This design was run with modified .lib files in place of the original ASAP7 PDK's. Gate delays, capacitances and power were changed (see the excerpt below), so these are not the results of the original ASAP7. The PDK's .lef, .gds and wire RC files are unchanged.

**src/rtl/pipe_addsub.sv**
```systemverilog
// Elastic carry-chained adder/subtractor: one K-bit chunk per stage, operands and partial sums skewed through the pipe.
// Optional output saturation is enabled by defining PIPE_ADDSUB_SAT_EN (adds the sat input).
module pipe_addsub #(
    parameter int N = 16,
    parameter int K = 4
) (
    input  logic         clk,
    input  logic         rst,
    input  logic         in_valid,
    output logic         in_ready,
    input  logic [N-1:0] A,
    input  logic [N-1:0] B,
    input  logic         Cin,
    input  logic         sub,
`ifdef PIPE_ADDSUB_SAT_EN
    input  logic         sat,
`endif
    output logic         out_valid,
    input  logic         out_ready,
    output logic [N-1:0] S,
    output logic         Cout,
    output logic         V
);

    localparam int STAGES = N / K;
    localparam int LAST   = STAGES - 1;

    logic [STAGES-1:0] vld_p;
    logic [STAGES:0]   ld;
    logic              run;

    logic [N-1:0]      a_p [STAGES];
    logic [N-1:0]      b_p [STAGES];
    logic [N-1:0]      s_p [STAGES];
    logic [STAGES-1:0] c_p;
    logic              cm_p;

    logic [N-1:0]      a_in [STAGES];
    logic [N-1:0]      b_in [STAGES];
    logic [N-1:0]      s_in [STAGES];
    logic [N-1:0]      s_nx [STAGES];
    logic [STAGES-1:0] c_in;
    logic [STAGES-1:0] c_nx;
    logic              cm_nx;
    logic [K+1:0]      r;

    logic              ovf;
    logic [N-1:0]      s_out;

    // Ripple one chunk; returns {carry out, carry into chunk MSB, sum}.
    function automatic logic [K+1:0] add_chunk(input logic [K-1:0] a, input logic [K-1:0] b,
                                               input logic cin);
        logic         c;
        logic         cm;
        logic [K-1:0] s;
        c  = cin;
        cm = 1'b0;
        s  = '0;
        for (int j = 0; j < K; j++) begin
            if (j == K - 1) cm = c;
            s[j] = a[j] ^ b[j] ^ c;
            c    = (a[j] & b[j]) | (c & (a[j] ^ b[j]));
        end
        return {c, cm, s};
    endfunction

`ifdef PIPE_ADDSUB_SAT_EN
    localparam logic signed [N-1:0] MAX_POS = {1'b0, {(N-1){1'b1}}};
    localparam logic signed [N-1:0] MIN_NEG = {1'b1, {(N-1){1'b0}}};

    // A wrapped negative result means the true value overflowed upward.
    function automatic logic signed [N-1:0] saturate(input logic signed [N-1:0] val,
                                                     input logic ov);
        if (!ov) return val;
        return (val < 0) ? MAX_POS : MIN_NEG;
    endfunction

    logic [STAGES-1:0] sat_p;
`endif

    // A stage may load when it is empty or its contents move on this cycle.
    always_comb begin
        ld         = '0;
        ld[STAGES] = out_ready;
        for (int i = STAGES - 1; i >= 0; i--) begin
            ld[i] = !vld_p[i] || ld[i+1];
        end
    end

    assign in_ready = run & ld[0];

    always_comb begin
        a_in[0] = A;
        b_in[0] = sub ? ~B : B;
        c_in[0] = Cin ^ sub;
        s_in[0] = '0;
        for (int i = 1; i < STAGES; i++) begin
            a_in[i] = a_p[i-1];
            b_in[i] = b_p[i-1];
            c_in[i] = c_p[i-1];
            s_in[i] = s_p[i-1];
        end
        cm_nx = 1'b0;
        r     = '0;
        for (int i = 0; i < STAGES; i++) begin
            r                 = add_chunk(a_in[i][i*K +: K], b_in[i][i*K +: K], c_in[i]);
            s_nx[i]           = s_in[i];
            s_nx[i][i*K +: K] = r[K-1:0];
            c_nx[i]           = r[K+1];
            if (i == LAST) cm_nx = r[K];
        end
    end

    // run holds off acceptance until the first edge after reset release.
    always_ff @(posedge clk or posedge rst) begin
        if (rst) begin
            run   <= 1'b0;
            vld_p <= '0;
        end else begin
            run <= 1'b1;
            if (ld[0]) vld_p[0] <= in_valid & run;
            for (int i = 1; i < STAGES; i++) begin
                if (ld[i]) vld_p[i] <= vld_p[i-1];
            end
        end
    end

    // ---- stage registers p0..p(STAGES-1): chunk i resolved in stage i ----
    always_ff @(posedge clk) begin
        for (int i = 0; i < STAGES; i++) begin
            if (ld[i]) begin
                a_p[i] <= a_in[i];
                b_p[i] <= b_in[i];
                s_p[i] <= s_nx[i];
                c_p[i] <= c_nx[i];
            end
        end
        if (ld[LAST]) cm_p <= cm_nx;
    end

`ifdef PIPE_ADDSUB_SAT_EN
    always_ff @(posedge clk) begin
        if (ld[0]) sat_p[0] <= sat;
        for (int i = 1; i < STAGES; i++) begin
            if (ld[i]) sat_p[i] <= sat_p[i-1];
        end
    end
`endif

    // ---- output: gated to zero while no result is present ----
    assign ovf = c_p[LAST] ^ cm_p;

`ifdef PIPE_ADDSUB_SAT_EN
    assign s_out = sat_p[LAST] ? saturate(s_p[LAST], ovf) : s_p[LAST];
`else
    assign s_out = s_p[LAST];
`endif

    assign out_valid = vld_p[LAST];
    assign S         = out_valid ? s_out : '0;
    assign Cout      = out_valid & c_p[LAST];
    assign V         = out_valid & ovf;

endmodule

```
**config.mk**
```make
export PLATFORM = asap7
export DESIGN_NAME = pipe_addsub
export DESIGN_NICKNAME = d
export VERILOG_FILES = /design/src/rtl/pipe_addsub.sv
export SDC_FILE = /design/constraint.sdc
export NUM_CORES = 1
export LEC_CHECK = 0
export BC_NLDM_LIB_FILES = /design/modified/asap7sc7p5t_AO_RVT_FF_nldm_211120.lib /design/modified/asap7sc7p5t_INVBUF_RVT_FF_nldm_220122.lib /design/modified/asap7sc7p5t_OA_RVT_FF_nldm_211120.lib /design/modified/asap7sc7p5t_SIMPLE_RVT_FF_nldm_211120.lib /design/modified/asap7sc7p5t_SEQ_RVT_FF_nldm_220123.lib
export BUFFER_PORTS_ARGS = -buffer_cell BUFx2_ASAP7_75t_R
export CAP_MARGIN = 30
export CORE_UTILIZATION = 58
export CORNER = BC
export DETAILED_ROUTE_END_ITERATION = 8
export GPL_TIMING_DRIVEN = 0
export HOLD_SLACK_MARGIN = 2.0
export PLACE_DENSITY = 0.81
export SYNTH_ARGS = -nofsm -noshare
export SYNTH_HDL_FRONTEND = slang
export SYNTH_SLANG_ARGS = --single-unit
```
**constraint.sdc**
```tcl
# times in ps, capacitances in fF
create_clock -name clk -period 320 [get_ports clk]
set_input_delay 16 -clock clk [delete_from_list [all_inputs] [get_ports clk]]
set_output_delay 16 -clock clk [all_outputs]
set_load 2 [all_outputs]
```
**asap7_excerpts/config.mk**
```make
# Excerpt of asap7/config.mk
# A value set with ?= is a default, which the design's own settings replace.
export DONT_USE_CELLS          = *x1p*_ASAP7* *xp*_ASAP7*
export DONT_USE_CELLS          += SDF* ICG*
export IO_PLACER_H             ?= M4
export IO_PLACER_V             ?= M5
export PLACE_DENSITY ?= 0.60
export MIN_ROUTING_LAYER       ?= M2
export MIN_CLK_ROUTING_LAYER   ?= M4
export MAX_ROUTING_LAYER       ?= M7
```
**asap7_excerpts/tech.lef**
```lef
# Excerpt of asap7/lef/asap7_tech_1x_201209.lef
LAYER M1
  TYPE ROUTING ;
  DIRECTION VERTICAL ;
  PITCH 0.036 ;
  WIDTH 0.018 ;
END M1
LAYER M2
  TYPE ROUTING ;
  DIRECTION HORIZONTAL ;
  WIDTH 0.018 ;
  PITCH 0.045 0.036 ;
END M2
LAYER M3
  TYPE ROUTING ;
  DIRECTION VERTICAL ;
  PITCH 0.036 ;
  WIDTH 0.018 ;
END M3
LAYER M4
  TYPE ROUTING ;
  DIRECTION HORIZONTAL ;
  PITCH 0.048 ;
  WIDTH 0.024 ;
END M4
LAYER M5
  TYPE ROUTING ;
  DIRECTION VERTICAL ;
  PITCH 0.048 ;
  WIDTH 0.024 ;
END M5
LAYER M6
  TYPE ROUTING ;
  DIRECTION HORIZONTAL ;
  PITCH 0.064 ;
  WIDTH 0.032 ;
END M6
LAYER M7
  TYPE ROUTING ;
  DIRECTION VERTICAL ;
  PITCH 0.064 ;
  WIDTH 0.032 ;
  TYPE ROUTING ;
  DIRECTION VERTICAL ;
END M7
# Excerpt of asap7/lef/asap7sc7p5t_28_R_1x_220121a.lef
SITE asap7sc7p5t
  CLASS CORE ;
  SIZE 0.054 BY 0.270 ;
END asap7sc7p5t
```
**asap7_excerpts/setRC.tcl**
```tcl
# Excerpt of asap7/setRC.tcl
# Resistance in kohm and capacitance in fF, per um of wire. Final timing uses extracted values instead.
set_layer_rc -layer M2 -resistance 4.62311E-02 -capacitance 1.84542E-01
set_layer_rc -layer M3 -resistance 3.63251E-02 -capacitance 1.53955E-01
set_layer_rc -layer M4 -resistance 2.03083E-02 -capacitance 1.89434E-01
set_layer_rc -layer M5 -resistance 1.93005E-02 -capacitance 1.71593E-01
set_layer_rc -layer M6 -resistance 1.18619E-02 -capacitance 1.76146E-01
set_layer_rc -layer M7 -resistance 1.25311E-02 -capacitance 1.47030E-01
set_wire_rc -signal -resistance 3.23151E-02 -capacitance 1.73323E-01
set_wire_rc -clock -resistance 5.13971E-02 -capacitance 1.44549E-01
```
**asap7_excerpts/modified/cells.lib**
```liberty
/* Modified .lib (not the original ASAP7 values) */
/* An excerpt, not the whole library; the values are the modified ones that the flow read. It holds,
   for a selection of cell families, the type with the most total area after synthesis of run 1.
   Some cells of the worst setup path after synthesis of run 1 are included. Some of that path's
   arcs have their delay table, with only the index points near the path's slews and loads. Where
   several tables fit an arc's edges, the slowest sets its delay; tables that set no delay on this
   path are left out. The other tables are samples, cut to their first index points. All files have
   the units and conditions of the first. Other cells, attributes and tables are omitted. */
/* /design/modified/asap7sc7p5t_AO_RVT_FF_nldm_211120.lib (modified) */
library (asap7sc7p5t_AO_RVT_FF_nldm_211120) {
  delay_model : table_lookup;
  capacitive_load_unit (1,ff);
  leakage_power_unit : "1pW";
  time_unit : "1ps";
  voltage_unit : "1V";
  input_threshold_pct_fall : 50;
  input_threshold_pct_rise : 50;
  nom_voltage : 0.77;
  output_threshold_pct_fall : 50;
  output_threshold_pct_rise : 50;
  slew_lower_threshold_pct_fall : 10;
  slew_lower_threshold_pct_rise : 10;
  slew_upper_threshold_pct_fall : 90;
  slew_upper_threshold_pct_rise : 90;
  lu_table_template (delay_template_7x7_x1) {
    variable_1 : input_net_transition;
    variable_2 : total_output_net_capacitance;
  }
  power_lut_template (power_template_7x7_x1) {
    variable_1 : input_transition_time;
    variable_2 : total_output_net_capacitance;
  }
  cell (AOI21x1_ASAP7_75t_R) {
    area : 0.11664;
    leakage_power () {
      value : 75.1371;
    }
    pin (Y) {
      direction : output;
      function : "(!A1 * !B) + (!A2 * !B)";
      timing () {
        related_pin : "B";
        timing_sense : negative_unate;
        timing_type : combinational;
        when : "(A1 * !A2)";
        cell_rise (delay_template_7x7_x1) {
          index_1 ("5, 10, 20");
          index_2 ("0.72, 1.44");
          values ( \
            "6.36237, 7.95504", \
            "7.59746, 9.20858", \
            "9.61321, 11.6379" \
          );
        }
      }
      internal_power () {
        related_pin : "B";
        when : "(!A1 * !A2)";
        rise_power (power_template_7x7_x1) {
          index_1 ("5, 10, 20");
          index_2 ("0.36, 0.72, 1.44");
          values ( \
            "0.27608, 0.280145, 0.284369", \
            "0.271434, 0.273689, 0.277667", \
            "0.275042, 0.275849, 0.277296" \
          );
        }
      }
    }
    pin (A1) {
      direction : input;
      capacitance : 1.30178;
      rise_capacitance : 1.28444;
      fall_capacitance : 1.30178;
    }
    pin (A2) {
      direction : input;
      capacitance : 1.14426;
      rise_capacitance : 1.14328;
      fall_capacitance : 1.14426;
    }
    pin (B) {
      direction : input;
      capacitance : 1.3037;
      rise_capacitance : 1.3037;
      fall_capacitance : 1.30109;
    }
  }
}
/* /design/modified/asap7sc7p5t_INVBUF_RVT_FF_nldm_220122.lib (modified) */
library (asap7sc7p5t_INVBUF_RVT_FF_nldm_211120) {
  lu_table_template (delay_template_7x7_x1) {
    variable_1 : input_net_transition;
    variable_2 : total_output_net_capacitance;
  }
  cell (BUFx2_ASAP7_75t_R) {
    area : 0.0729;
    pin (Y) {
      direction : output;
      function : "A";
      timing () {
        related_pin : "A";
        timing_sense : positive_unate;
        timing_type : combinational;
        cell_fall (delay_template_7x7_x1) {
          index_1 ("5, 10, 20, 40");
          index_2 ("2.88, 5.76, 11.52, 23.04");
          values ( \
            "15.9176, 19.8094, 26.8903, 40.6181", \
            "17.59, 21.4519, 28.5306, 42.2737", \
            "20.787, 24.6517, 31.6873, 45.4228", \
            "25.7686, 29.765, 36.8931, 50.6462" \
          );
        }
      }
    }
    pin (A) {
      direction : input;
      capacitance : 0.675139;
      rise_capacitance : 0.675139;
      fall_capacitance : 0.674746;
    }
  }
  cell (BUFx6f_ASAP7_75t_R) {
    area : 0.1458;
    leakage_power () {
      value : 266.149;
    }
    pin (Y) {
      direction : output;
      function : "A";
    }
    pin (A) {
      direction : input;
      capacitance : 1.5598;
      rise_capacitance : 1.5598;
      fall_capacitance : 1.55566;
    }
  }
  cell (INVx1_ASAP7_75t_R) {
    area : 0.04374;
    leakage_power () {
      value : 20.222;
    }
    pin (Y) {
      direction : output;
      function : "!A";
      timing () {
        related_pin : "A";
        timing_sense : negative_unate;
        timing_type : combinational;
        cell_fall (delay_template_7x7_x1) {
          index_1 ("20, 40");
          index_2 ("1.44, 2.88");
          values ( \
            "10.973, 15.5076", \
            "14.058, 20.1898" \
          );
        }
      }
    }
    pin (A) {
      direction : input;
      capacitance : 0.663205;
      rise_capacitance : 0.663168;
      fall_capacitance : 0.663205;
    }
  }
}
/* /design/modified/asap7sc7p5t_OA_RVT_FF_nldm_211120.lib (modified) */
library (asap7sc7p5t_OA_RVT_FF_nldm_211120) {
  lu_table_template (delay_template_7x7_x1) {
    variable_1 : input_net_transition;
    variable_2 : total_output_net_capacitance;
  }
  cell (OA21x2_ASAP7_75t_R) {
    area : 0.10206;
    leakage_power () {
      value : 101.818;
    }
    pin (Y) {
      direction : output;
      function : "(A1 * B) + (A2 * B)";
      timing () {
        related_pin : "A1";
        timing_sense : positive_unate;
        timing_type : combinational;
        cell_rise (delay_template_7x7_x1) {
          index_1 ("5, 10");
          index_2 ("1.44, 2.88, 5.76");
          values ( \
            "15.1489, 17.6, 21.7984", \
            "16.5644, 19.0161, 23.2113" \
          );
        }
      }
    }
    pin (A1) {
      direction : input;
      capacitance : 0.791497;
      rise_capacitance : 0.780954;
      fall_capacitance : 0.791497;
    }
    pin (A2) {
      direction : input;
      capacitance : 0.830067;
      rise_capacitance : 0.830067;
      fall_capacitance : 0.829979;
    }
    pin (B) {
      direction : input;
      capacitance : 0.814491;
      rise_capacitance : 0.814491;
      fall_capacitance : 0.805443;
    }
  }
}
/* /design/modified/asap7sc7p5t_SIMPLE_RVT_FF_nldm_211120.lib (modified) */
library (asap7sc7p5t_SIMPLE_RVT_FF_nldm_250407) {
  lu_table_template (delay_template_7x7) {
    variable_1 : input_net_transition;
    variable_2 : total_output_net_capacitance;
  }
  power_lut_template (power_template_7x7) {
    variable_1 : input_transition_time;
    variable_2 : total_output_net_capacitance;
  }
  cell (AND2x2_ASAP7_75t_R) {
    area : 0.08748;
    cell_leakage_power : 65.8004;
    leakage_power () {
      value : 65.8004;
    }
    pin (Y) {
      direction : output;
      function : "(A * B)";
      internal_power () {
        related_pin : "B";
        rise_power (power_template_7x7) {
          index_1 ("5, 10");
          index_2 ("1.44, 2.88, 5.76");
          values ( \
            "0.617897, 0.638531, 0.658391", \
            "0.608554, 0.62659, 0.64846" \
          );
        }
      }
    }
    pin (A) {
      direction : input;
      capacitance : 0.542906;
      rise_capacitance : 0.542906;
      fall_capacitance : 0.532067;
    }
    pin (B) {
      direction : input;
      capacitance : 0.553931;
      rise_capacitance : 0.553093;
      fall_capacitance : 0.553931;
    }
  }
  cell (AND2x4_ASAP7_75t_R) {
    area : 0.1458;
    pin (Y) {
      direction : output;
      function : "(A * B)";
      timing () {
        related_pin : "A";
        timing_sense : positive_unate;
        timing_type : combinational;
        cell_fall (delay_template_7x7) {
          index_1 ("20, 40");
          index_2 ("2.88, 5.76");
          values ( \
            "28.5251, 31.8252", \
            "36.0899, 39.5412" \
          );
        }
      }
    }
    pin (A) {
      direction : input;
      capacitance : 1.08316;
      rise_capacitance : 1.08316;
      fall_capacitance : 1.06145;
    }
    pin (B) {
      direction : input;
      capacitance : 1.04381;
      rise_capacitance : 1.04196;
      fall_capacitance : 1.04381;
    }
  }
  cell (FAx1_ASAP7_75t_R) {
    area : 0.20412;
    cell_leakage_power : 114.89;
    leakage_power () {
      value : 114.89;
    }
    pin (CON) {
      direction : output;
      function : "(!A * !B) + (!A * !CI) + (!B * !CI)";
      timing () {
        related_pin : "B";
        timing_sense : negative_unate;
        timing_type : combinational;
        when : "(!A * CI)";
        cell_rise (delay_template_7x7) {
          index_1 ("5, 10, 20");
          index_2 ("0.72, 1.44, 2.88");
          values ( \
            "14.8261, 18.63, 26.0342", \
            "16.1517, 20.0052, 27.4658", \
            "19.0723, 22.9251, 30.4393" \
          );
        }
      }
    }
    pin (SN) {
      direction : output;
      function : "(A * B * !CI) + (A * !B * CI) + (!A * B * CI) + (!A * !B * !CI)";
    }
    pin (A) {
      direction : input;
      capacitance : 2.14544;
      rise_capacitance : 2.14544;
      fall_capacitance : 2.14347;
    }
    pin (B) {
      direction : input;
      capacitance : 2.35408;
      rise_capacitance : 2.35065;
      fall_capacitance : 2.35408;
    }
    pin (CI) {
      direction : input;
      capacitance : 1.73385;
      rise_capacitance : 1.73149;
      fall_capacitance : 1.73385;
    }
  }
  cell (NAND2x1_ASAP7_75t_R) {
    area : 0.08748;
    cell_leakage_power : 62.7996;
    leakage_power () {
      value : 62.7996;
    }
    pin (Y) {
      direction : output;
      function : "(!A) + (!B)";
      timing () {
        related_pin : "A";
        timing_sense : negative_unate;
        timing_type : combinational;
        cell_rise (delay_template_7x7) {
          index_1 ("5, 10, 20");
          index_2 ("0.72, 1.44");
          values ( \
            "7.91004, 9.95234", \
            "9.58186, 11.6364", \
            "12.5402, 14.9847" \
          );
        }
      }
    }
    pin (A) {
      direction : input;
      capacitance : 1.13293;
      rise_capacitance : 1.13293;
      fall_capacitance : 1.09758;
    }
    pin (B) {
      direction : input;
      capacitance : 1.13458;
      rise_capacitance : 1.13289;
      fall_capacitance : 1.13458;
    }
  }
  cell (NOR2x1_ASAP7_75t_R) {
    area : 0.08748;
    cell_leakage_power : 36.2396;
    leakage_power () {
      value : 36.2396;
    }
    pin (Y) {
      direction : output;
      function : "(!A * !B)";
      timing () {
        related_pin : "A";
        timing_sense : negative_unate;
        timing_type : combinational;
        cell_rise (delay_template_7x7) {
          index_1 ("5, 10");
          index_2 ("0.72, 1.44, 2.88");
          values ( \
            "9.47291, 12.1103, 17.2688", \
            "11.1745, 13.896, 19.0803" \
          );
        }
      }
    }
    pin (A) {
      direction : input;
      capacitance : 0.947813;
      rise_capacitance : 0.915893;
      fall_capacitance : 0.947813;
    }
    pin (B) {
      direction : input;
      capacitance : 0.960645;
      rise_capacitance : 0.960645;
      fall_capacitance : 0.95894;
    }
  }
  cell (OR2x4_ASAP7_75t_R) {
    area : 0.11664;
    cell_leakage_power : 175.199;
    leakage_power () {
      value : 175.199;
    }
    pin (Y) {
      direction : output;
      function : "(A) + (B)";
      timing () {
        related_pin : "A";
        timing_sense : positive_unate;
        timing_type : combinational;
        cell_rise (delay_template_7x7) {
          index_1 ("5, 10");
          index_2 ("2.88, 5.76");
          values ( \
            "24.2613, 27.6491", \
            "26.256, 29.647" \
          );
        }
      }
    }
    pin (A) {
      direction : input;
      capacitance : 0.561556;
      rise_capacitance : 0.549568;
      fall_capacitance : 0.561556;
    }
    pin (B) {
      direction : input;
      capacitance : 0.560485;
      rise_capacitance : 0.560485;
      fall_capacitance : 0.559921;
    }
  }
  cell (TIEHIx1_ASAP7_75t_R) {
    area : 0.04374;
    cell_leakage_power : 0.415126;
    leakage_power () {
      value : 0.415126;
    }
    pin (H) {
      direction : output;
      function : "1";
    }
  }
  cell (XOR2x2_ASAP7_75t_R) {
    area : 0.16038;
    cell_leakage_power : 93.0548;
    leakage_power () {
      value : 93.0548;
    }
    pin (Y) {
      direction : output;
      function : "(A * !B) + (!A * B)";
      timing () {
        related_pin : "A";
        timing_sense : positive_unate;
        timing_type : combinational;
        when : "!B";
        cell_fall (delay_template_7x7) {
          index_1 ("20, 40");
          index_2 ("1.44, 2.88");
          values ( \
            "20.1848, 22.388", \
            "24.8204, 27.0915" \
          );
        }
      }
    }
    pin (A) {
      direction : input;
      capacitance : 1.05558;
      rise_capacitance : 0.973842;
      fall_capacitance : 1.05558;
    }
    pin (B) {
      direction : input;
      capacitance : 1.14664;
      rise_capacitance : 1.14664;
      fall_capacitance : 1.13971;
    }
  }
}
/* /design/modified/asap7sc7p5t_SEQ_RVT_FF_nldm_220123.lib (modified) */
library (asap7sc7p5t_SEQ_RVT_FF_nldm_220123) {
  lu_table_template (delay_template_7x7) {
    variable_1 : input_net_transition;
    variable_2 : total_output_net_capacitance;
  }
  power_lut_template (passive_power_template_7x1) {
    variable_1 : input_transition_time;
  }
  cell (DFFHQNx1_ASAP7_75t_R) {
    area : 0.2916;
    leakage_power () {
      value : 122.065;
    }
    pin (QN) {
      direction : output;
      function : "IQN";
      timing () {
        related_pin : "CLK";
        timing_sense : non_unate;
        timing_type : rising_edge;
        cell_rise (delay_template_7x7) {
          index_1 ("5, 10, 20");
          index_2 ("0.72, 1.44, 2.88");
          values ( \
            "28.6917, 31.5233, 36.153", \
            "30.0286, 32.8264, 37.4614", \
            "32.2079, 35.0412, 39.6701" \
          );
        }
      }
    }
    pin (CLK) {
      direction : input;
      capacitance : 0.605532;
      rise_capacitance : 0.600241;
      fall_capacitance : 0.605532;
      internal_power () {
        when : "(!D * !QN)";
        fall_power (passive_power_template_7x1) {
          index_1 ("5, 10, 20");
          values ( \
            "0.649645, 0.644401, 0.639734" \
          );
        }
      }
    }
    pin (D) {
      direction : input;
      capacitance : 0.720766;
      rise_capacitance : 0.720766;
      fall_capacitance : 0.718337;
    }
    ff (IQN,IQNN) {
      clocked_on : "CLK";
      next_state : "!D";
    }
  }
}
```
Results with the modified .lib:
## Yosys cells after proc, flatten, opt, wreduce, memory -nomap -nowiden

Memory sizes are Yosys's and may differ from the RTL's.
Cells that the tools add are included.

| word-level totals | value |
|---|---|
| output and inout port bits | 20 |
| memories kept | 3 |
| register bits | 10 |
| word-level logic and storage cells | 118 |
| bits in writable memories | 192 |

Memories:

| memory | words | bits a word | rd ports | clocked after memory_dff | wr ports | RTL line | source |
|---|---|---|---|---|---|---|---|
| a_p | 4 | 16 | 3 | 0 | 4 | 32 | `logic [N-1:0] a_p [STAGES];` |
| b_p | 4 | 16 | 3 | 0 | 4 | 33 | `logic [N-1:0] b_p [STAGES];` |
| s_p | 4 | 16 | 4 | 0 | 4 | 34 | `logic [N-1:0] s_p [STAGES];` |

| cells by class | value |
|---|---|
| multiplexer cells | 10 |
| reduce and logical (&&, ||, !) cells | 8 |
| bitwise logic cells | 87 |

Operator list:

| cell | count |
|---|---|
| 1-bit bitwise AND | 36 |
| 1-bit XOR | 34 |
| 16-bit 2-to-1 mux | 2 |
| 16-bit inverter | 1 |
| 1-bit bitwise OR | 16 |
| 1-bit 2-to-1 mux | 8 |
| 1-bit logical NOT | 4 |
| 1-bit logical OR | 4 |

## Depth between registers and ports, before layout

Gate-level depths: netlist of run 1.

| depth | value |
|---|---|
| depth in word-level cells | 11 |
| mapped depth | 10 |
| gate-level depth less buffers | 10 |

## Least setup slack after synthesis of run 1

Ideal clock, no wire load.

| timing | value |
|---|---|
| path type | input to register |
| start | in sub |
| end | mem s_p[0][2] |
| cell stages on the path | 10 |
| arrival time | 234.3 ps |
| setup time | 12.7 ps |
| slack | 73.0 ps |
| data required time | 307.3 ps |
| buffers on the path | 2 |
| path through | BUFx2 -> BUFx2 -> XOR2x2 -> FAx1 -> INVx1 -> FAx1 -> INVx1 -> FAx1 -> AND2x4 -> AOI21x1 |

RTL lines:

| item | RTL line | source |
|---|---|---|
| from (decl) | 14 | `input logic sub,` |
| to (decl) | 34 |  |

## Final worst setup path of run 1

| timing | value |
|---|---|
| start | reg vld_p[1] |
| end | out in_ready |

| on the way | value |
|---|---|
| longest elaborated chain between the ends | 4 |

RTL lines:

| item | RTL line | source |
|---|---|---|
| from (decl) | 28 | `logic [STAGES-1:0] vld_p;` |
| from (signal, indexed assignment) | 123 | `if (ld[i]) vld_p[i] <= vld_p[i-1];` |
| 1-bit logical NOT | 86 | `ld[i] = !vld_p[i] \|\| ld[i+1];` |
| 1-bit logical OR (2 in series) | 86 |  |
| 1-bit bitwise AND | 90 | `assign in_ready = run & ld[0];` |
| to (decl) | 10 | `output logic in_ready,` |

No other way between the ends.

## The excerpt's cells in the synthesized netlist of run 1

Cells by type:

| cell | count | total area (um^2) |
|---|---|---|
| DFFHQNx1 | 93 | 27.119 |
| AOI21x1 | 48 | 5.599 |
| AND2x2 | 51 | 4.461 |
| NOR2x1 | 40 | 3.499 |
| FAx1 | 16 | 3.266 |
| XOR2x2 | 17 | 2.726 |
| OA21x2 | 19 | 1.939 |
| NAND2x1 | 22 | 1.925 |
| INVx1 | 42 | 1.837 |
| BUFx6f | 6 | 0.875 |
| BUFx2 | 9 | 0.656 |
| AND2x4 | 3 | 0.437 |
| OR2x4 | 1 | 0.117 |
| TIEHIx1 | 1 | 0.044 |
| other types (13) | 47 | 6.488 |
| all cells | 415 | 60.988 |

## Slew, load and delay along the worst setup path after synthesis of run 1

Ideal clock, no wire load.

| launch | value |
|---|---|
| path type | input to register |
| input arrival | 16.0 ps |

Arcs:

| cell | pins | edges | slew at the input (ps) | fanout | output load (fF) | cell delay (ps) |
|---|---|---|---|---|---|---|
| BUFx2 | A -> Y | fall -> fall | 0.0 | 8 | 8.06 | 21.0 |
| BUFx2 | A -> Y | fall -> fall | 23.3 | 10 | 10.65 | 31.5 |
| XOR2x2 | A -> Y | fall -> fall | 29.8 | 1 | 2.35 | 23.9 |
| FAx1 | B -> CON | fall -> rise | 9.7 | 1 | 0.66 | 15.8 |
| INVx1 | A -> Y | rise -> fall | 24.2 | 1 | 2.35 | 14.7 |
| FAx1 | B -> CON | fall -> rise | 18.3 | 1 | 0.66 | 18.3 |
| INVx1 | A -> Y | rise -> fall | 24.9 | 1 | 2.35 | 14.9 |
| FAx1 | B -> CON | fall -> rise | 18.5 | 1 | 2.35 | 27.2 |
| FAx1 | CON -> SN | rise -> fall | 42.0 | 1 | 1.06 | 15.8 |
| AND2x4 | A -> Y | fall -> fall | 23.8 | 1 | 1.30 | 28.1 |
| AOI21x1 | B -> Y | fall -> rise | 8.4 | 1 | 0.72 | 7.2 |

| end of the path | value |
|---|---|
| arrival time | 234.3 ps |
| data required time | 307.3 ps |
| slack | 73.0 ps |

Results with the modified .lib:
==> results of run 1 <==
metrics by stage:
stage,instances,cell area [sq um],hold WS (ps)
5_1_grt,638,74.6,3.86
3_5_place_dp,550,67.4,27.8
4_1_cts,633,74.2,2.66
6_report,638,74.6,8.24
2_1_floorplan,420,61.2,16.0
3_3_place_gp,550,67.4,27.8
synthesized netlist by cell type, drive strengths merged:
library cell / n
INV: 42
NAND2: 22
AOI21: 48
XNOR2: 1
AND2: 54
BUF: 23
OR2: 1
XOR2: 17
AO21: 27
DFFHQN: 93
TIEHI: 1
NOR2: 42
OA21: 19
OR4: 1
OR5: 1
NOR3: 1
FA: 16
OR3: 1
DFFASRHQN: 5
tightest hold or removal path, cell delays in order:
cell	delay, ps
BUFx2	11
BUFx2	12
BUFx2	12
AO21x1	12
BUFx2	13
state kept, by name, summed over array words and instances, names as in the netlist:
| register | count |
|---|---|
| s_p | 40 |
| c_p | 4 |
| a_p | 24 |
| run | 1 |
| cm_p | 1 |
| vld_p | 4 |
| b_p | 24 |
power by group through the flow:
stage	Combinational [W]	Sequential, W	Clock [W]
after detailed placement	0.000352	0.000659	0
final	0.000370	0.000643	0.000266
after global routing	0.000391	0.000652	0.000282
after global placement	0.000348	0.000657	0
after floorplan	0.000297	0.000650	0
after CTS	0.000371	0.000644	0.000266
layout make-up:
class	count	area [sq um]	share of cell area, %
inverter	42	1.84	2.46
buffer	23	2.70	3.62
tie	6	0.262	0.352
timing repair buffer	128	9.33	12.5
sequential	98	29.0	38.9
multi-input combinational	251	27.4	36.7
clock inverter	5	0.685	0.919
tap	74	2.16	2.89
clock buffer	11	1.21	1.62
placed cells by master, fill, tap and decap left out, drive strengths merged:
cell type / instances
AND2: 54
AO21: 27
AOI21: 48
BUF: 162
CKINVDC: 1
DFFASRHQN: 5
DFFHQN: 93
FA: 16
INV: 46
NAND2: 22
NOR2: 42
NOR3: 1
OA21: 19
OR2: 1
OR3: 1
OR4: 1
OR5: 1
TIEHI: 6
XNOR2: 1
XOR2: 17
routing by layer:
| layer | up-vias | part of all wire [%] | track usage (%) |
|---|---|---|---|
| M1 | 1533 | - | - |
| M2 | 1913 | 38 | 18.1 |
| M3 | 155 | 51 | 17.2 |
| M4 | 30 | 7.2 | 2.22 |
| M5 | 0 | 3.5 | 3.29 |
| M6 | 0 | 0 | 0 |
| M7 | - | 0 | 0 |
cell families after synthesis:
kind of cell	after synthesis
AOI/OAI and AO/OA	94
xor gates and xnor gates	18
adders and majority gates	16
buffers and inverters	65
DFF	98
other	1
and+or+nand+nor	123
worst paths after layout:
| path | to | cells after the start |
|---|---|---|
| worst max-delay path | in_ready | 5 |
| worst min-delay path | a_p[0][8] | 5 |
| worst max register to register | s_p[1][7] | 10 |
| worst min register to register | s_p[2][5] | 1 |
| max in group asynchronous | vld_p[3] | 6 |
| min in group asynchronous | run | 6 |
==> out/summary.txt, run 1 <==
Fin Clk Skew: 5.51 ps
Power density cells: 17100 nW/um^2
# Post-CTS Setup Buffers: 0
Area Growth Syn to Fin: 22.3%
Sequential share of the synthesized area: 47.6%
Min-delay src: A[8]
Worst-Skew Late Latency: 55 ps
Largest net degree at the start of global routing: 17
Sink Count: 98
CP Max Fanout: 10
Starting Density: 59.8%
Deepest clock path buffer count: 2
Global route overflow: 0
VDD IR max: 0.00635 V
Nets: 613
Final core occ: 73.2%
Slowest stage cell, crit path: DFFASRHQNx1
GPL Wtd Cong: 0.541
Die width: 12.3 um
Port Buffers: 56
F_max: 4010 MHz
H-tree levels: 3
Share of cells above drive strength 1: 48.0%
CTS Hold Bufs: 67
Sw Ratio: 34.4%
Compound-Gate Fraction of Synth Area: 16.4%
Final period utilization: 78.0%
Simple-gate area share of the yosys netlist: 18.4%
Via density per instance: 5.69
Setup slack, reg-to-reg: 99 ps
Clock-pin slew on the worst setup and hold paths: 41 ps
CTS Buf Count: 9
Crit path largest cell delay: 51 ps
Rel. slew slack: 80.8%
Crit path kind: flip-flop to output pin
CTS root buf: BUFx2
Total design power: 0.00128 W
Critical Path Start: vld_p[1]
DR WL M4: 68 um
Synth top area share: 44.5%
Die Y: 12.3 um
Sequential power share: 50.3%
I/O pins: 58
Post-CTS sizing: 0
Critical-path cell list: OR5x1, BUFx6f, BUFx12f, AND2x2, BUFx2
Post-synthesis cell count: 415
Synth Register Bits: 98
Post-synthesis cell area: 61.0 sq um
Hold crit path type: input port to flip-flop
TritonRoute pass-1 iters: 3
Row cnt: 37
Final setup TNS: 0 ps
CTS tree: built
Area of the core: 102 sq um
WL/cell: 1.49 um
Synth unique cells: 27
Final setup margin: 70.5 ps
GRT Overall Usage: 8.35%
Post-synthesis adder-cell area fraction: 5.36%
Drt total wl: 948 um
Ys Warns: 1
Iter 0 DRT Violations: 118
Vias: 3631
Vias in the first global route: 3551
Tmin final: 250 ps
Worst EP arrival: 234 ps
Delay-heaviest family, CP: simple AND/OR/NAND/NOR gates
Fillers: 482
Routed length on M2: 364 um
Status: complete, no violations
First-pass GRT wire length: 1620 um
Dpl ws: 56.9 ps
Leading area contributor after synthesis: DFFHQNx1
Post-DP HPWL: 652 um
LEAKAGE: 38.6 nW
Combinational share of power: 28.9%
Syn_area_per_cell: 0.147 sq um
Final Hold Vio Count: 0
Max-slew violations: 0
Clock network power share: 20.8%
Crit. End Element: output pin
Internal power: 0.000838 W
Synth area leaders: DFFHQNx1 44%, AOI21x1 9.2%, AND2x2 7.3%
Detail Route Antenna Nets: 0
CP Launch Type: flip-flop
Post-synthesis xor/xnor area fraction: 4.73%
Largest family of logic cells by synthesized area: simple AND/OR/NAND/NOR gates
WP data required: 304 ps
WP buf/inv: 3
DRC Markers: 0
Measured slew at the worst slew-check pin: 61.5 ps
Setup violators final: 0
R2R Path Start: a_p[0][4]
Unrepaired setup endpoints after global routing: false
Die area: 150 sq um
WL M3: 481 um
Diode count: 0
P_sw: 0.000440 W
# Max-Cap Violations: 0
Power figures use the tool's default switching activity.
==> inputs of run 2 (changes only) <==
==> constraint.sdc (replaced) <==
# times in ps, capacitances in fF
create_clock -name clk -period 260 [get_ports clk]
set_input_delay 13 -clock clk [delete_from_list [all_inputs] [get_ports clk]]
set_output_delay 13 -clock clk [all_outputs]
set_load 2 [all_outputs]
Results with the modified .lib:
==> run 2 against run 1 <==
Non-clock buffer count increased by 1. Wire length up 2.0%. Highest routed layer unchanged. Die area stayed put. Global-route usage increased by 0.13 points. Via count is 0.91% lower. Final cell count grew 0.16%. Design area barely moved. Sequential power is 23% higher.
==> out/summary.txt, run 2 (same netlist as run 1, synthesis figures left out) <==
Post-DP HPWL: 652 um (unchanged)
Via density per instance: 5.63 (-1.1%)
CP Launch Type: flip-flop
I/O pins: 58 (unchanged)
Tmin final: 246 ps
R2R Path Start: a_p[0][4]
CP Max Fanout: 10 (unchanged)
F_max: 4070 MHz
H-tree levels: 3 (unchanged)
Clock-pin slew on the worst setup and hold paths: 39 ps (about the same)
Vias: 3598 (-0.91%)
Row cnt: 37 (unchanged)
Die Y: 12.3 um (unchanged)
Finished Layout Cells: 639 (+0.16%)
Reg with most FFs: s_p
Most frequent cells in the layout: 147 x BUFx2, 93 x DFFHQNx1, 51 x AND2x2
CTS root buf: BUFx2
Min-delay src: A[4]
Worst-Skew Late Latency: 55 ps (about the same)
Unrepaired setup endpoints after global routing: false
First-pass GRT wire length: 1630 um (+0.80%)
Area Growth Syn to Fin: 22.4% (about the same)
CTS tree: built
# Max-Cap Violations: 0 (unchanged)
Die width: 12.3 um (unchanged)
Internal power: 0.00103 W (+23%)
Clock network power share: 20.7% (about the same)
Final core occ: 73.2% (about the same)
CTS Buf Count: 9 (unchanged)
Rel. slew slack: 80.8% (about the same)
Worst EP arrival: 233 ps (about the same)
Crit path kind: flip-flop to output pin
Total design power: 0.00157 W (+23%)
Hold crit path type: input port to flip-flop
Detail Route Antenna Nets: 0 (unchanged)
Largest net degree at the start of global routing: 17 (unchanged)
Placed Cells: 550 (unchanged)
Nets: 614 (+0.16%)
Fillers: 484 (+0.41%)
Final period utilization: 94.4%
Dpl ws: -0.110 ps (-57.0 ps)
Share of cells above drive strength 1: 48.1% (+0.092 points)
WL/cell: 1.51 um (+1.8%)
DRC Markers: 0 (unchanged)
Measured slew at the worst slew-check pin: 61.5 ps (+0.0240 ps)
Crit. End Element: output pin
Area of the core: 102 sq um (unchanged)
Port Buffers: 56 (unchanged)
Most common cell after layout, fill and taps aside: BUFx2
Largest regs: s_p: 40 flops, a_p: 24 flops, b_p: 24 flops
Sw Ratio: 34.5% (about the same)
Max reg flops: 40 (unchanged)
Deepest clock path buffer count: 2 (unchanged)
Final setup margin: 14.5 ps (-56.0 ps)
Combinational share of power: 29.0% (about the same)
Power density cells: 21100 nW/um^2 (+23%)
Final Hold Vio Count: 0 (unchanged)
LEAKAGE: 38.7 nW (+0.11%)
# Post-CTS Setup Buffers: 0 (unchanged)
Diode count: 0 (unchanged)
Fin Clk Skew: 5.08 ps (-0.432 ps)
Global route overflow: 0 (unchanged)
Critical Path Start: vld_p[0]
Starting Density: 59.8% (unchanged)
Drt total wl: 967 um (+2.0%)
Setup violators final: 0 (unchanged)
Sink Count: 98 (unchanged)
GPL Wtd Cong: 0.541 (unchanged)
TritonRoute pass-1 iters: 4 (+1)
Die area: 150 sq um (unchanged)
VDD IR max: 0.00787 V (+24%)
Status: complete, no violations
Sequential power share: 50.3% (about the same)
Vias in the first global route: 3568 (+0.48%)
GRT Overall Usage: 8.48% (+0.13 points)
Iter 0 DRT Violations: 113 (-4.2%)
Final setup TNS: 0 ps (unchanged)
Max-slew violations: 0 (unchanged)
WP data required: 247 ps (-57 ps)
P_sw: 0.000543 W (+23%)
## run 2: cell types whose count changed in the layout (fill, tap and decap cells not counted)
cell   change
BUFx2      +1
## run 2: timing repair
| item | CTS | global route |
|---|---|---|
| hold endpoints to repair | 35 | 1 |
| hold buffers | 72 | 1 |
| gates resized for setup | 0 | 0 |
## run 2: metrics by stage
step | hold slack (ps) | instance area [sq um]
after floorplan | 13.0 | 61.2
after global placement | 24.8 | 67.4
after detailed placement | 24.8 | 67.4
after CTS | 2.92 | 74.6
after global routing | 2.10 | 74.7
final | 5.34 | 74.7
## run 2: layer usage
metal  vias up  global-route usage (%)  routed length (um)
M3         157                    17.8                 494
M2        1874                    17.8                 361
M7           -                       0                   0
M6           0                       0                   0
M4          32                    2.33                  75
M1        1535                       -                   -
M5           0                    3.43                  35
## run 2: worst max-delay path: stages, from the launching register on
cell	delay, ps
DFFASRHQNx1	49
OR5x1	50
BUFx6f	20
BUFx12f	17
AND2x2	23
BUFx2	16
## run 2: path summary, 6_finish.rpt
path	to	slack, ps	cells after the start
min reg2reg	s_p[2][5]	30	1
min	a_p[0][4]	5	5
max reg2reg	s_p[1][7]	37	10
max in group asynchronous	vld_p[3]	236	6
max	in_ready	14	5
min in group asynchronous	run	6	6
## run 2: final cells by class
cell class,instances,area [sq um],area share (%)
multi-input cells,251,27.4,36.7
inverters,42,1.84,2.46
flip-flops and latches,98,29.0,38.9
clock buffers,11,1.21,1.62
repair buffers,129,9.40,12.6
plain buffers,23,2.70,3.61
tie cells,6,0.262,0.351
well taps,74,2.16,2.89
clock inverters,5,0.685,0.918
## run 2: power by group through the flow
stage,Clock (W),Sequential (W),Combinational (W)
2_1_floorplan,0,0.000800,0.000366
3_3_place_gp,0,0.000809,0.000429
3_5_place_dp,0,0.000811,0.000434
4_1_cts,0.000328,0.000793,0.000457
5_1_grt,0.000345,0.000803,0.000482
6_report,0.000326,0.000792,0.000457
==> inputs of run 3 (changes only) <==
--- a/config.mk
+++ b/config.mk
@@ -8,12 +8,12 @@
 export BC_NLDM_LIB_FILES = /design/modified/asap7sc7p5t_AO_RVT_FF_nldm_211120.lib /design/modified/asap7sc7p5t_INVBUF_RVT_FF_nldm_220122.lib /design/modified/asap7sc7p5t_OA_RVT_FF_nldm_211120.lib /design/modified/asap7sc7p5t_SIMPLE_RVT_FF_nldm_211120.lib /design/modified/asap7sc7p5t_SEQ_RVT_FF_nldm_220123.lib
 export BUFFER_PORTS_ARGS = -buffer_cell BUFx2_ASAP7_75t_R
 export CAP_MARGIN = 30
-export CORE_UTILIZATION = 58
+export CORE_UTILIZATION = 55
 export CORNER = BC
 export DETAILED_ROUTE_END_ITERATION = 8
 export GPL_TIMING_DRIVEN = 0
 export HOLD_SLACK_MARGIN = 2.0
-export PLACE_DENSITY = 0.81
+export PLACE_DENSITY = 0.78
 export SYNTH_ARGS = -nofsm -noshare
 export SYNTH_HDL_FRONTEND = slang
 export SYNTH_SLANG_ARGS = --single-unit
Results with the modified .lib:
==> run 3 against run 2 <==
Global-route usage down 0.60 points. Via count up 0.56%. Combinational power about the same. Non-clock buffer count down 1. Hold slack better by 0.20 ps. Highest routed layer unchanged.
==> out/summary.txt, run 3 (same netlist as run 1, synthesis figures left out) <==
Row cnt: 38 (+2.7%)
Area of the core: 107 sq um (+5.4%)
Worst EP arrival: 230 ps (-2 ps)
Largest regs: s_p: 40 flops, a_p: 24 flops, b_p: 24 flops
Iter 0 DRT Violations: 53 (-53%)
Crit path kind: flip-flop to output pin
H-tree levels: 3 (unchanged)
Most common cell after layout, fill and taps aside: BUFx2
Final Hold Vio Count: 0 (unchanged)
Final setup margin: 16.5 ps (+2.05 ps)
VDD IR max: 0.00810 V (+2.8%)
Measured slew at the worst slew-check pin: 63.9 ps (+2.42 ps)
Rel. slew slack: 80.0% (-0.75 points)
Routed length on M2: 342 um (-5.3%)
Hold crit path type: input port to flip-flop
Dpl ws: -0.430 ps (-0.319 ps)
Most frequent cells in the layout: 146 x BUFx2, 93 x DFFHQNx1, 51 x AND2x2
CTS root buf: BUFx2
First-pass GRT wire length: 1570 um (-3.9%)
Multi-input logic area: 27.4 sq um (unchanged)
Final core occ: 69.3% (-4.0 points)
Max-slew violations: 0 (unchanged)
LEAKAGE: 38.8 nW (+0.26%)
Clock-pin slew on the worst setup and hold paths: 38 ps (-2 ps)
GRT Overall Usage: 7.88% (-0.60 points)
CP Launch Type: flip-flop
Vias in the first global route: 3591 (+0.64%)
Share of cells above drive strength 1: 48.0% (-0.18 points)
Post-DP HPWL: 688 um (+5.4%)
Via density per instance: 5.66 (+0.56%)
Hold path endpoint: a_p[0][4]
Seq. cell area: 29.0 sq um (unchanged)
Die Y: 12.5 um (+2.3%)
Sink Count: 98 (unchanged)
R2R Path Start: a_p[0][4]
Critical Path Start: vld_p[2]
WP data required: 247 ps (about the same)
Die area: 157 sq um (+4.6%)
WL/cell: 1.44 um (-5.1%)
Deepest clock path buffer count: 2 (unchanged)
Power density cells: 21100 nW/um^2 (+0.24%)
# Max-Cap Violations: 0 (unchanged)
Reg2reg path depth: 10 (unchanged)
Setup slack, reg-to-reg: 36 ps (about the same)
DR WL M4: 74 um (-1.3%)
Min-delay src: A[4]
DRC Markers: 0 (unchanged)
Final period utilization: 93.6% (-0.79 points)
Port Buffers: 56 (unchanged)
# Post-CTS Setup Buffers: 0 (unchanged)
Setup violators final: 0 (unchanged)
Detail Route Antenna Nets: 0 (unchanged)
Drt total wl: 918 um (-5.1%)
I/O pins: 58 (unchanged)
Tmin final: 243 ps (-2.05 ps)
CTS Buf Count: 9 (unchanged)
Fin Clk Skew: 5.84 ps (+0.763 ps)
Placed Area: 67.5 sq um (about the same)
Worst-Skew Late Latency: 54 ps (about the same)
Final setup TNS: 0 ps (unchanged)
Nets: 613 (-0.16%)
Reg with most FFs: s_p
Crit. End Element: output pin
Reg2reg end: s_p[1][7]
Starting Density: 56.7% (-3.1 points)
Fillers: 527 (+8.9%)
Die width: 12.5 um (+2.3%)
CTS tree: built
Global route overflow: 0 (unchanged)
Diode count: 0 (unchanged)
CP Max Fanout: 10 (unchanged)
Area Growth Syn to Fin: 22.1%
TritonRoute pass-1 iters: 2 (-2)
Status: complete, no violations
Unrepaired setup endpoints after global routing: false
GPL Wtd Cong: 0.556 (+2.8%)
Largest net degree at the start of global routing: 16 (-1)
WL M3: 465 um (-5.9%)
F_max: 4110 MHz (+0.84%)
Hold Crit Depth: 5 (unchanged)
Design Area, Final: 74.5 sq um (-0.27%)
Vias: 3618 (+0.56%)
Max reg flops: 40 (unchanged)
run 3: cell type report:
cell class                 count  share of cell area (%)
buffer                        23                    3.62
clock buffer                  13                    2.06
clock inverter                 2                   0.235
inverter                      42                    2.47
multi-input combinational    251                    36.8
sequential                    98                    39.0
tap                           76                    2.98
tie                            6                   0.352
timing repair buffer         128                    12.5
run 3: critical path, stage by stage, from the launching register on:
cell and delay (ps):
DFFASRHQNx1 52, OR5x1 48, BUFx6f 20, BUFx12f 17, AND2x2 22, BUFx2 16
run 3: stage by stage:
stage               instances  total power, W  hold slack [ps]
global placement          552         0.00124             25.1
global route              639         0.00163             2.41
finish                    639         0.00157             5.54
floorplan                 420         0.00117             13.0
CTS                       639         0.00158             4.29
detailed placement        552         0.00125             25.4
run 3: worst max-delay path by stage:
| stage | slack (ps) | to |
|---|---|---|
| 3_5_place_dp | -0.4 | s_p[0][2] |
| 5_1_grt | 7 | in_ready |
| 3_3_place_gp | 5 | s_p[0][2] |
| 2_1_floorplan | 16 | s_p[0][2] |
| 6_report | 17 | in_ready |
| 4_1_cts | 16 | in_ready |
run 3: report_power, final:
part	total, W	internal [W]	switching (W)	leakage [nW]
Clock	0.000326	0.000114	0.000212	1.32
Combinational	0.000456	0.000237	0.000220	25.7
Sequential	0.000792	0.000694	0.0000974	11.7
run 3: timing repair:
| action | in CTS | in global routing |
|---|---|---|
| hold buffers | 72 | 0 |
| resized for setup | 0 | 0 |
| hold endpoints to repair | 35 | 0 |
run 3: routing by layer:
| metal | GRT usage (%) | up-vias | share of wire (%) |
|---|---|---|---|
| M1 | - | 1533 | - |
| M2 | 16.0 | 1929 | 37 |
| M3 | 16.7 | 125 | 51 |
| M4 | 2.50 | 31 | 8.1 |
| M5 | 3.23 | 0 | 3.9 |
| M6 | 0 | 0 | 0 |
| M7 | 0 | - | 0 |
